## config.mk

```make
export PLATFORM = asap7
export DESIGN_NAME = mem_responder
export DESIGN_NICKNAME = d
export VERILOG_FILES = /design/src/rtl/mem_pkg.sv /design/src/rtl/mem_array.sv /design/src/rtl/mem_responder.sv
export SDC_FILE = /design/constraint.sdc
export NUM_CORES = 1
export LEC_CHECK = 0
export BUFFER_PORTS_ARGS = -buffer_cell BUFx2_ASAP7_75t_R
export CORE_MARGIN = 1.2
export CORE_UTILIZATION = 45
export CORNER = TC
export DETAILED_ROUTE_END_ITERATION = 8
export REMOVE_ABC_BUFFERS = 1
export SYNTH_ARGS = -nofsm -noshare
export SYNTH_HDL_FRONTEND = slang
export SYNTH_SLANG_ARGS = --single-unit
```

## constraint.sdc

```tcl
# times in ps, capacitances in fF
create_clock -name clk -period 320 [get_ports clk]
set_clock_uncertainty 15 [all_clocks]
set_input_delay 48 -clock clk [delete_from_list [all_inputs] [get_ports clk]]
set_output_delay 48 -clock clk [all_outputs]
set_load 1 [all_outputs]
```

## src/rtl/mem_pkg.sv

```systemverilog
// rtl/mem_pkg.sv - shared FSM encoding, counter width and default widths for the memory responder
package mem_pkg;

  // Default geometry, shared with the BIST controller.
  localparam int DATA_WIDTH_DEF = 4;
  localparam int AD_WIDTH_DEF   = 4;

  // Read-latency counter width; covers latencies 1..7.
  localparam int CNT_WIDTH = 3;

  // Responder FSM states.
  typedef enum logic [1:0] {
    S_IDLE   = 2'd0,
    S_WRITE  = 2'd1,
    S_RDWAIT = 2'd2,
    S_RESP   = 2'd3
  } state_t;

  // Counter preload for a given read latency.
  function automatic logic [CNT_WIDTH-1:0] latency_load(input int lat);
    return CNT_WIDTH'(lat - 1);
  endfunction

endpackage

```

## src/rtl/mem_array.sv

```systemverilog
// rtl/mem_array.sv - single-port storage, synchronous write and combinational read, no reset
module mem_array
  import mem_pkg::*;
#(
  parameter int data_width = DATA_WIDTH_DEF,
  parameter int ad_width   = AD_WIDTH_DEF
) (
  input  logic                  clk,
  input  logic                  wr_en,
  input  logic [ad_width-1:0]   addr,
  input  logic [data_width-1:0] wdata,
  output logic [data_width-1:0] rd_word
);

  logic [data_width-1:0] mem [0:(1<<ad_width)-1];

  // Commit a write on the clock edge; contents survive reset.
  always_ff @(posedge clk) begin
    if (wr_en) begin
      mem[addr] <= wdata;
    end
  end

  assign rd_word = mem[addr];

endmodule

```

## src/rtl/mem_responder.sv

```systemverilog
// rtl/mem_responder.sv - req/ack memory responder with programmable read latency; optional MEM_FAULT_INJECT_EN stuck-at-1 overlay
module mem_responder
  import mem_pkg::*;
#(
  parameter int data_width = DATA_WIDTH_DEF,
  parameter int ad_width   = AD_WIDTH_DEF,
  parameter int rd_latency = 2
) (
  input  logic                          clk,
  input  logic                          rst,
  input  logic                          req,
  input  logic                          we,
  input  logic [ad_width-1:0]           addr,
  input  logic [data_width-1:0]         wdata,
`ifdef MEM_FAULT_INJECT_EN
  input  logic [ad_width-1:0]           fault_addr,
  input  logic [$clog2(data_width)-1:0] fault_bit,
`endif
  output logic                          ack,
  output logic [data_width-1:0]         rdata,
  output logic                          busy
);

  localparam logic [CNT_WIDTH-1:0] LAT_LOAD = latency_load(rd_latency);

  state_t                state_q, state_d;
  logic [CNT_WIDTH-1:0]  cnt_q, cnt_d;
  logic [ad_width-1:0]   addr_q;
  logic [data_width-1:0] wdata_q;
  logic                  ack_d;
  logic [data_width-1:0] rdata_d;
  logic                  latch_en;
  logic                  wr_en;
  logic [data_width-1:0] rd_word;
  logic [data_width-1:0] rd_fault;

  // The array write happens on the edge that leaves WRITE, so a reset
  // during the WRITE cycle drops the write.
  assign wr_en = (state_q == S_WRITE);
  assign busy  = (state_q != S_IDLE);

  mem_array #(
    .data_width(data_width),
    .ad_width  (ad_width)
  ) u_array (
    .clk    (clk),
    .wr_en  (wr_en),
    .addr   (addr_q),
    .wdata  (wdata_q),
    .rd_word(rd_word)
  );

`ifdef MEM_FAULT_INJECT_EN
  // Force the selected bit high on reads of the faulty word; storage is untouched.
  always_comb begin
    rd_fault = rd_word;
    if (addr_q == fault_addr) begin
      rd_fault[fault_bit] = 1'b1;
    end
  end
`else
  assign rd_fault = rd_word;
`endif

  // Next-state and next-output decode; requests outside IDLE are ignored.
  always_comb begin
    state_d  = state_q;
    cnt_d    = cnt_q;
    ack_d    = 1'b0;
    rdata_d  = rdata;
    latch_en = 1'b0;
    case (state_q)
      S_IDLE: begin
        if (req) begin
          latch_en = 1'b1;
          if (we) begin
            state_d = S_WRITE;
            ack_d   = 1'b1;
          end else begin
            state_d = S_RDWAIT;
            cnt_d   = LAT_LOAD;
          end
        end
      end
      S_WRITE: begin
        state_d = S_IDLE;
      end
      S_RDWAIT: begin
        if (cnt_q == '0) begin
          rdata_d = rd_fault;
          ack_d   = 1'b1;
          state_d = S_RESP;
        end else begin
          cnt_d = cnt_q - 1'b1;
        end
      end
      S_RESP: begin
        state_d = S_IDLE;
      end
      default: begin
        state_d = S_IDLE;
      end
    endcase
  end

  // State, counter and output registers; an outstanding transaction is abandoned on reset.
  always_ff @(posedge clk or negedge rst) begin
    if (!rst) begin
      state_q <= S_IDLE;
      cnt_q   <= '0;
      ack     <= 1'b0;
      rdata   <= '0;
    end else begin
      state_q <= state_d;
      cnt_q   <= cnt_d;
      ack     <= ack_d;
      rdata   <= rdata_d;
    end
  end

  // Request capture; holds across the transaction so the array sees a stable address.
  always_ff @(posedge clk or negedge rst) begin
    if (!rst) begin
      addr_q  <= '0;
      wdata_q <= '0;
    end else if (latch_en) begin
      addr_q  <= addr;
      wdata_q <= wdata;
    end
  end

endmodule
```

* Word-level counts from Yosys, hierarchy flattened
Memories as Yosys holds them, arrays and structs flattened. A register that Yosys moved wholly into a read port is not among the register bits. Index checks and enable logic that the tools add are counted.
Storage, ports and cells: output and inout port bits 6, word-level logic and storage cells 39, bits in registers 14, input port bits 12, bits in writable memories 64, memories 1
Memory list:
- u_array.mem | depth 16, bits a word 4, rd ports 1, clocked after memory_dff 1, write ports 1, line mem_array.sv:15 | logic [data_width-1:0] mem [0:(1<<ad_width)-1];
Operators by class: muxes and demuxes 16, add/subtract/negate cells 1, reductions and logical operators 9, equal/unequal tests 7
Operators by type and width (number):
- 3-bit 2-to-1 mux | 3
- 2-bit != test, second input constant | 4
- 1-bit 2-to-1 mux | 7
- 2-bit 2-to-1 mux | 3
- 2-bit one-hot mux with 3 select lines | 1
- 3-bit one-hot mux with 2 select lines | 1
- 2-bit == test, second input constant | 2
- 2-bit AND reduction | 2
- 4-bit AND reduction | 1
- 2-bit nonzero test | 2
- 3-bit logical NOT | 1
- 3-bit by 1-bit subtractor with 3-bit output, second input constant | 1
- 2-bit by 1-bit == test with 1-bit output, second input constant | 1
- 2-bit logical NOT | 1
- 1-bit one-hot mux with 2 select lines | 1
- 2-bit OR reduction | 1
- 1-bit logical NOT | 1

* Longest topological paths before layout
Gate-level depths: netlist of the first run.
depth in word-level cells 3, mapped depth 7, depth with buffers taken out 5

* Modules after synthesis
A second synthesis of the first run with hierarchy kept.
Second synthesis, totals: cells, all modules 445, area total of the unflattened synthesis 58.218 um^2
By module, submodules not included:
- mem_array | area each 46.131 um^2, sequential area each 18.662 um^2, cells an instance 364, instances 1
- mem_responder | area each 12.087 um^2, sequential area each 6.823 um^2, cells an instance 81, instances 1

* Worst setup path before layout of the first run
No wires, ideal clock.
path kind register -> register, start register addr_q[1], end memory u_array.mem[14][1] (netlist bit), setup time 18.7 ps, stages on the path, launching flop included 7, period minus slack after synthesis 270.1 ps, path slack 49.9 ps, arrival 236.4 ps, buffers on the path 2, required time 286.3 ps, path through DFFASRHQNx1 > INVx1 > AND4x1 > BUFx3 > BUFx3 > AO21x1 > OA21x2
RTL lines:
- from (decl) | line mem_responder.sv:28 | logic [ad_width-1:0] addr_q;
- from (signal assigned) | line mem_responder.sv:127 | addr_q <= addr;
- to (decl) | line mem_array.sv:15
Straight into the memory's write port.

==> results of run 1 <==
-- per-stage QoR --
step / area, µm² / util (%) / std cells / TNS [ps] / hold WS (ps)
2_1_floorplan: 56.2 / - / 434 / -9331 / 11.8
3_3_place_gp: 61.3 / 48.8 / 548 / 0 / 38.2
3_5_place_dp: 61.3 / 48.8 / 548 / 0 / 38.9
4_1_cts: 64.8 / 51.6 / 580 / 0 / 0.143
5_1_grt: 65.1 / 51.8 / 583 / 0 / 0.502
6_report: 65.1 / 51.8 / 583 / -5.68 / 3.71
-- critical path, cell delays in order (launching register included) --
cell	delay [ps]
DFFASRHQNx1	82
BUFx6f	40
OA211x2	60
AO21x1	24
OR4x1	37
OA21x2	24
-- flip-flops by register name (all words and copies together) (netlist names) --
register,count
ack,1
addr_q,4
cnt_q,3
rdata,4
state_q,2
u_array.mem,64
wdata_q,4
-- metal layers --
metal / GRT usage (%) / vias up / share of wire (%)
M6: 0 / 0 / 0
M3: 14.6 / 149 / 48
M1: - / 1557 / -
M2: 17.9 / 2139 / 43
M7: 0 / - / 0
M4: 1.74 / 24 / 6.5
M5: 2.34 / 0 / 2.4
-- repair_timing --
action	in CTS	in global routing
setup buffers	0	0
hold endpoints to repair	29	3
resized for setup	0	0
hold buffers	16	3
-- placed cells by master (no fill, tap or decap), types with 4 or more instances in the layout --
cell type	Yosys	layout
AND3x1	12	12
AOI21x1	11	11
NOR2x1	15	15
TIEHIx1	1	18
INVx1	51	51
DFFHQNx1	64	64
OA21x2	69	69
BUFx2	9	37
NAND2x2	5	5
NAND2x1	72	72
OR4x1	5	5
AO21x1	34	34
DFFASRHQNx1	18	18
AND2x2	4	4
OR3x1	8	8
OA211x2	28	28
BUFx4	0	9
BUFx3	7	13
AND4x1	4	4
-- power breakdown --
group          switching, W  internal [W]
registers          0.000112      0.000554
clock network      0.000112      0.000122
logic              0.000348      0.000369
-- layout make-up --
type / instances / share of cell area, %
well taps: 82 / 3.68
inverters: 55 / 3.83
repair buffers: 51 / 6.23
clock inverters: 4 / 0.829
multi-input cells: 279 / 42.2
flip-flops and latches: 82 / 39.2
tie cells: 18 / 1.21
clock buffers: 12 / 2.87
-- logic make-up after synthesis --
family,Yosys count,synth area share [%]
and+or+nand+nor,132,20.7
AOI/OAI and AO/OA,147,26.0
other,1,0.0745
DFF,82,43.4
buffers and inverters,83,9.78
-- worst max-delay path by stage --
| stage | to | slack [ps] |
|---|---|---|
| 2_1_floorplan | u_array.mem[14][2]$_DFFE_PP_ | -193 |
| 3_3_place_gp | rdata[1]$_DFFE_PN0P_ | 25 |
| 3_5_place_dp | rdata[2]$_DFFE_PN0P_ | 25 |
| 4_1_cts | rdata[2]$_DFFE_PN0P_ | 20 |
| 5_1_grt | rdata[0]$_DFFE_PN0P_ | 2 |
| 6_report | rdata[3]$_DFFE_PN0P_ | -2 |
==> results_dict.tcl, run 1 <==
set metrics [dict create \
    status "finished, violations left" \
    violations "setup timing" \
    worstReg2RegEnd "rdata[3]$_DFFE_PN0P_" \
    p_leak_nw 53.9 \
    yosys-top-cells-area "DFFHQNx1 32%, OA21x2 12%, DFFASRHQNx1 12%, NAND2x1 11%, OA211x2 5.6%" \
    numClockSinks 82 \
    rows 41 \
    fillers 679 \
    arrival_ps 369 \
    final-hold-violation-count 0 \
    grt_pass1_vias 3575 \
    finalNetCount 508 \
    cts_buffers 9 \
    cap_violations 0 \
    tightest_slew_ps 140 \
    netlist_area_um2 58.7 \
    yosysTopAreaCell "DFFHQNx1" \
    min_path_type "input port to asynchronous set/reset pin" \
    wl_m2_um 494 \
    worstSetupStartpoint "addr_q[1]$_DFFE_PN0P_" \
    start_util_pct 46.8 \
    wl_m3_um 545 \
    area_growth_pct 10.8 \
    place_ws_ps 25.1 \
    synth.top_cell.area_share_pct 31.8 \
    max_freq_ghz 3.10 \
    setup.worst_path.class "register to register" \
    synth_ff_type "DFFHQNx1" \
    grt_max_degree 59 \
    die_w_um 13.8 \
    finalSetupViolCount 3 \
    drcViolationCount 0 \
    ys_top_cells_by_count "72 x NAND2x1, 69 x OA21x2, 64 x DFFHQNx1" \
    h-tree-depth 3 \
    fin_crit_sh_pct 101 \
    grt_first_pass_wirelength_um 1810 \
    clk_latency_ps 65 \
    drt-initial-drc-count 95 \
    worst_slack_ps -2.42 \
    register_area_um2 25.5 \
    avgViaCountPerCell 6.64 \
    die_y_um 13.8 \
    root_buffer "BUFx4" \
    cts_tree "done" \
    dr_wl_m4_um 74 \
    dp_hpwl_um 797 \
    period_needed_ps 322 \
    drv_slew 0 \
    wirelength_um 1140 \
    max_slew_margin_pct 56.3 \
    rr_startpoint "addr_q[1]$_DFFE_PN0P_" \
    gp_congestion 0.560 \
    clockBufferDepth 2 \
    synthMostInstantiatedCell "NAND2x1" \
    dr.pass1.iters 4 \
    multi_input_area_um2 27.4 \
    p_per_area_nw_per_um2 24800 \
    avgRoutedWirePerCell_um 1.96 \
    cp_max_fo 58 \
    grt_setup_unrepaired "no" \
    overflow 0 \
    synth.avg_cell_area_um2 0.132 \
    clk_pin_slew_ps 27 \
    startpoint_type "register" \
    n_antenna_cell 0 \
    ys_ff_latch 82 \
    report.power.total_w 0.00162 \
    via_count 3869 \
    yosysUniqueCellTypes 31 \
    required_ps 367 \
    io-pin-count 18 \
    end_kind "register" \
    rr_worst_depth 5 \
    ant_nets 0 \
    die-area_um2 191 \
    synth_cells 445 \
    yosysWarnings 1 \
    drive_gt1_share_pct 36.7 \
    async_flop_share_pct 22.0 \
    regToRegSetupSlack_ps -2 \
    synth-seq-area-share_pct 43.4 \
    core_region_area_um2 126 \
    ir_drop_mv 5.93 \
    grt_usage_pct 7.50 \
    io_buffers 17 \
]
(Power assumes the default switching activity.)
==> run 2, diff against run 1 <==
--- a/config.mk
+++ b/config.mk
@@ -6,6 +6,7 @@
 export NUM_CORES = 1
 export LEC_CHECK = 0
 export BUFFER_PORTS_ARGS = -buffer_cell BUFx2_ASAP7_75t_R
+export CORE_ASPECT_RATIO = 1.1
 export CORE_MARGIN = 1.2
 export CORE_UTILIZATION = 45
 export CORNER = TC
==> constraint.sdc (replaced) <==
# times in ps, capacitances in fF
create_clock -name clk -period 370 [get_ports clk]
set_clock_uncertainty 15 [all_clocks]
set_input_delay 55.5 -clock clk [delete_from_list [all_inputs] [get_ports clk]]
set_output_delay 55.5 -clock clk [all_outputs]
set_load 1 [all_outputs]
==> results_dict.tcl, run 2 (same netlist as run 1, synthesis figures left out) <==
set metrics [dict create \
    endpoint "rdata[3]$_DFFE_PN0P_" \
    die-area_um2 191 \
    place_ws_ps 55.7 \
    path_delay_family "compound AO/OA/AOI/OAI gates" \
    final-hold-violation-count 0 \
    utilization_pct 50.4 \
    grt_max_degree 58 \
    io-pin-count 18 \
    drv_slew 0 \
    worstReg2RegEnd "rdata[3]$_DFFE_PN0P_" \
    area_growth_pct 7.55 \
    setup.worst_path.class "register to register" \
    rr_worst_depth 6 \
    mostFrequentLayoutCells "72 x NAND2x1, 69 x OA21x2, 64 x DFFHQNx1" \
    grt_usage_pct 7.08 \
    wirelength_um 1090 \
    worstSetupStartpoint "addr_q[1]$_DFFE_PN0P_" \
    dpl.cell_count 544 \
    start_util_pct 46.8 \
    regToRegSetupSlack_ps 54 \
    root_buffer "BUFx4" \
    end_kind "register" \
    p_leak_nw 51.2 \
    drt-initial-drc-count 119 \
    io_buffers 17 \
    slowest_stage "DFFASRHQNx1" \
    grt_first_pass_wirelength_um 1720 \
    drive_gt1_share_pct 34.6 \
    critical_path_depth 6 \
    clk_latency_ps 64 \
    cts_setup_buffers 0 \
    core_region_area_um2 125 \
    die_w_um 13.3 \
    drcViolationCount 0 \
    required_ps 414 \
    fillers 671 \
    h-tree-depth 3 \
    largest_reg_flops 64 \
    hold_buffers 11 \
    arrival_ps 360 \
    avgRoutedWirePerCell_um 1.91 \
    worst_slack_ps 53.8 \
    finalSetupViolCount 0 \
    clk_pin_slew_ps 25 \
    overflow 0 \
    n_antenna_cell 0 \
    gp_congestion 0.545 \
    cts_buffers 9 \
    cp_max_fo 57 \
    fin_crit_sh_pct 85.5 \
    rows 43 \
    numClockSinks 82 \
    rr_startpoint "addr_q[1]$_DFFE_PN0P_" \
    clockBufferDepth 2 \
    crit_buf_inv 1 \
    cts_resized 0 \
    max_freq_ghz 3.16 \
    grt_setup_unrepaired "no" \
    grt_pass1_vias 3403 \
    top_register "u_array.mem" \
    period_needed_ps 316 \
    cts_tree "done" \
    min_path_type "input port to register" \
    max_slew_margin_pct 40.6 \
    via_count 3737 \
    startpoint_type "register" \
    critical_path.most_common_cell "OA21x2" \
    die_y_um 14.4 \
    cpPeakStageDelay_ps 83 \
    avgViaCountPerCell 6.54 \
    status "finished, final reports clean" \
    finalNetCount 492 \
    cap_violations 0 \
    fin_cells 571 \
    final_common_cell "NAND2x1" \
    dr.pass1.iters 4 \
    tightest_slew_ps 190 \
    ir_drop_mv 8.67 \
    p_per_area_nw_per_um2 21300 \
    dp_hpwl_um 761 \
    ant_nets 0 \
    worstPathCellList "BUFx6f, NAND2x1, OA211x2, OA21x2, OR4x1, OA21x2" \
]
## run 2: worst register-to-register path, stage by stage (launching register included)
cell and delay (ps):
DFFASRHQNx1 83, BUFx6f 52, NAND2x1 35, OA211x2 40
OA21x2 25, OR4x1 37, OA21x2 25
## run 2: worst min-delay path by stage
stage / slack (ps) / end / cells after the start / start
finish: 10 / addr_q[2]$_DFFE_PN0P_ / 3 / addr[2]
global route: 6 / addr_q[2]$_DFFE_PN0P_ / 3 / addr[2]
CTS: 7 / wdata_q[0]$_DFFE_PN0P_ / 3 / wdata[0]
detailed placement: 39 / u_array.mem[14][0]$_DFFE_PP_ / 1 / u_array.mem[14][0]$_DFFE_PP_
global placement: 38 / u_array.mem[6][0]$_DFFE_PP_ / 1 / u_array.mem[6][0]$_DFFE_PP_
floorplan: 19 / ack$_DFF_PN0_ / 0 / rst
## run 2: power by group
group / internal, W / switching (W) / total (W)
Clock: 0.0000780 / 0.0000866 / 0.000165
Combinational: 0.000307 / 0.000283 / 0.000590
Sequential: 0.000479 / 0.000108 / 0.000587
## run 2: layout make-up
cell class / count / area, µm² / area share, %
flip-flops and latches: 82 / 25.5 / 40.4
clock inverters: 1 / 0.0875 / 0.139
clock buffers: 15 / 1.63 / 2.59
multi-input cells: 279 / 27.4 / 43.5
well taps: 86 / 2.51 / 3.97
tie cells: 18 / 0.787 / 1.25
repair buffers: 35 / 2.71 / 4.29
inverters: 55 / 2.49 / 3.95
## run 2: per-layer routing
layer,GRT usage [%],vias to the layer above,wire length [µm]
M2,16.8,2055,466
M4,1.33,22,61
M6,0,0,0
M3,13.9,135,537
M5,2.49,0,27
M7,0,-,0
M1,-,1525,-
## run 2: metrics by stage
stage                     instance area [µm²]  hold slack, ps  setup TNS [ps]  total power [W]
after floorplan                          56.2            19.3           -5891          0.00109
after global placement                   60.6            37.8               0          0.00119
after detailed placement                 60.6            38.5               0          0.00119
after CTS                                63.1            7.25               0          0.00135
after global routing                     63.1            6.08               0          0.00139
final                                    63.1            10.4               0          0.00134
==> run 3, diff against run 2 <==
--- a/config.mk
+++ b/config.mk
@@ -11,6 +11,7 @@
 export CORE_UTILIZATION = 45
 export CORNER = TC
 export DETAILED_ROUTE_END_ITERATION = 8
+export RECOVER_POWER = 25
 export REMOVE_ABC_BUFFERS = 1
 export SYNTH_ARGS = -nofsm -noshare
 export SYNTH_HDL_FRONTEND = slang
==> results_dict.tcl, run 3 (same netlist as run 1, synthesis figures left out) <==
set metrics [dict create \
    drv_slew 0 \
    gp_congestion 0.545 \
    cp_max_fo 15 \
    n_antenna_cell 0 \
    arrival_ps 365 \
    drcViolationCount 0 \
    finalSetupViolCount 0 \
    h-tree-depth 3 \
    fillers 671 \
    period_needed_ps 328 \
    path_delay_family "simple AND/OR/NAND/NOR gates" \
    worstPathCellList "INVx1, AND4x1, BUFx3, NAND2x2, NAND2x1, OA21x2" \
    max_freq_ghz 3.05 \
    rows 43 \
    avgViaCountPerCell 6.58 \
    dp_hpwl_um 761 \
    start_util_pct 46.8 \
    slowest_stage "DFFASRHQNx1" \
    die-area_um2 191 \
    finalNetCount 492 \
    clockBufferDepth 2 \
    status "finished, final reports clean" \
    cap_violations 0 \
    drive_gt1_share_pct 34.2 \
    cts_tree "done" \
    numClockSinks 82 \
    cts_buffers 9 \
    startpoint_type "register" \
    ant_nets 0 \
    clk_latency_ps 64 \
    p_per_area_nw_per_um2 21200 \
    cts_setup_buffers 0 \
    largest_reg_flops 64 \
    required_ps 407 \
    core_region_area_um2 125 \
    io_buffers 17 \
    via_count 3756 \
    dr.pass1.iters 4 \
    grt_setup_unrepaired "no" \
    die_y_um 14.4 \
    tightest_slew_ps 190 \
    cpPeakStageDelay_ps 77 \
    clk_pin_slew_ps 25 \
    fin_crit_sh_pct 88.7 \
    io-pin-count 18 \
    grt_first_pass_wirelength_um 1720 \
    worst_slack_ps 41.8 \
    grt_pass1_vias 3403 \
    wirelength_um 1100 \
    final_common_cell "NAND2x1" \
    end_kind "register" \
    postLayoutCellArea_um2 63.1 \
    p_leak_nw 51.1 \
    max_slew_margin_pct 40.5 \
    root_buffer "BUFx4" \
    die_w_um 13.3 \
    final-hold-violation-count 0 \
    drt-initial-drc-count 119 \
    placed_cell_area_um2 60.6 \
    ir_drop_mv 8.57 \
    place_ws_ps 55.7 \
    overflow 0 \
    min_path_type "input port to register" \
    avgRoutedWirePerCell_um 1.92 \
    grt_max_degree 58 \
    top_register "u_array.mem" \
    crit_buf_inv 2 \
    grt_usage_pct 7.08 \
    setup.worst_path.class "register to register" \
    area_growth_pct 7.45 \
    mostFrequentLayoutCells "72 x NAND2x1, 69 x OA21x2, 64 x DFFHQNx1" \
]
-- run 3: cell type report --
class                      count  area [µm²]  area share [%]
inverter                      55        2.43            3.86
sequential                    82        25.5            40.4
multi-input combinational    279        27.4            43.5
clock buffer                  15        1.63            2.59
clock inverter                 1      0.0875           0.139
timing repair buffer          35        2.71            4.30
tap                           86        2.51            3.98
tie                           18       0.787            1.25
-- run 3: path summary, 6_finish.rpt --
check,startpoint,end,slack [ps],depth (start not counted)
max,addr_q[0]$_DFFE_PN0P_,u_array.mem[9][1]$_DFFE_PP_,42,6
min,addr[2],addr_q[2]$_DFFE_PN0P_,10,3
max reg2reg,addr_q[0]$_DFFE_PN0P_,u_array.mem[9][1]$_DFFE_PP_,42,6
min reg2reg,u_array.mem[14][0]$_DFFE_PP_,u_array.mem[14][0]$_DFFE_PP_,38,1
max in group asynchronous,rst,wdata_q[1]$_DFFE_PN0P_,304,3
min in group asynchronous,rst,cnt_q[1]$_DFFE_PN0P_,12,3
-- run 3: metal layers --
metal	part of all wire [%]	routed length (µm)	GRT usage, %	vias up
M1	-	-	-	1525
M4	5.8	63	1.33	22
M7	0	0	0	-
M6	0	0	0	0
M3	49	538	13.9	140
M2	42	465	16.8	2069
M5	2.5	27	2.49	0
-- run 3: worst register-to-register path: stages (launching register included) --
cell and delay (ps):
DFFASRHQNx1 77, INVx1 57, AND4x1 67, BUFx3 38, NAND2x2 22, NAND2x1 17
OA21x2 23
-- run 3: stage by stage --
stage / TNS (ps) / std cells / power [W] / utilization, % / hold WS (ps)
after floorplan: -5891 / 434 / 0.00109 / - / 19.3
after global placement: 0 / 544 / 0.00119 / 48.3 / 37.8
after detailed placement: 0 / 544 / 0.00119 / 48.3 / 38.5
after CTS: 0 / 571 / 0.00135 / 50.4 / 7.25
after global routing: 0 / 571 / 0.00139 / 50.3 / 6.08
final: 0 / 571 / 0.00134 / 50.3 / 10.4
-- run 3: repair_timing --
item | 4_1_cts | 5_1_grt
gates resized for setup | 0 | 0
hold buffers | 11 | 0
hold endpoints to repair | 28 | 0
-- run 3: power by group --
part           total, W  switching, W  leakage, nW  internal [W]
Clock          0.000165     0.0000867         2.06     0.0000780
Combinational  0.000590      0.000283         31.6      0.000307
Sequential     0.000586      0.000107         17.4      0.000479
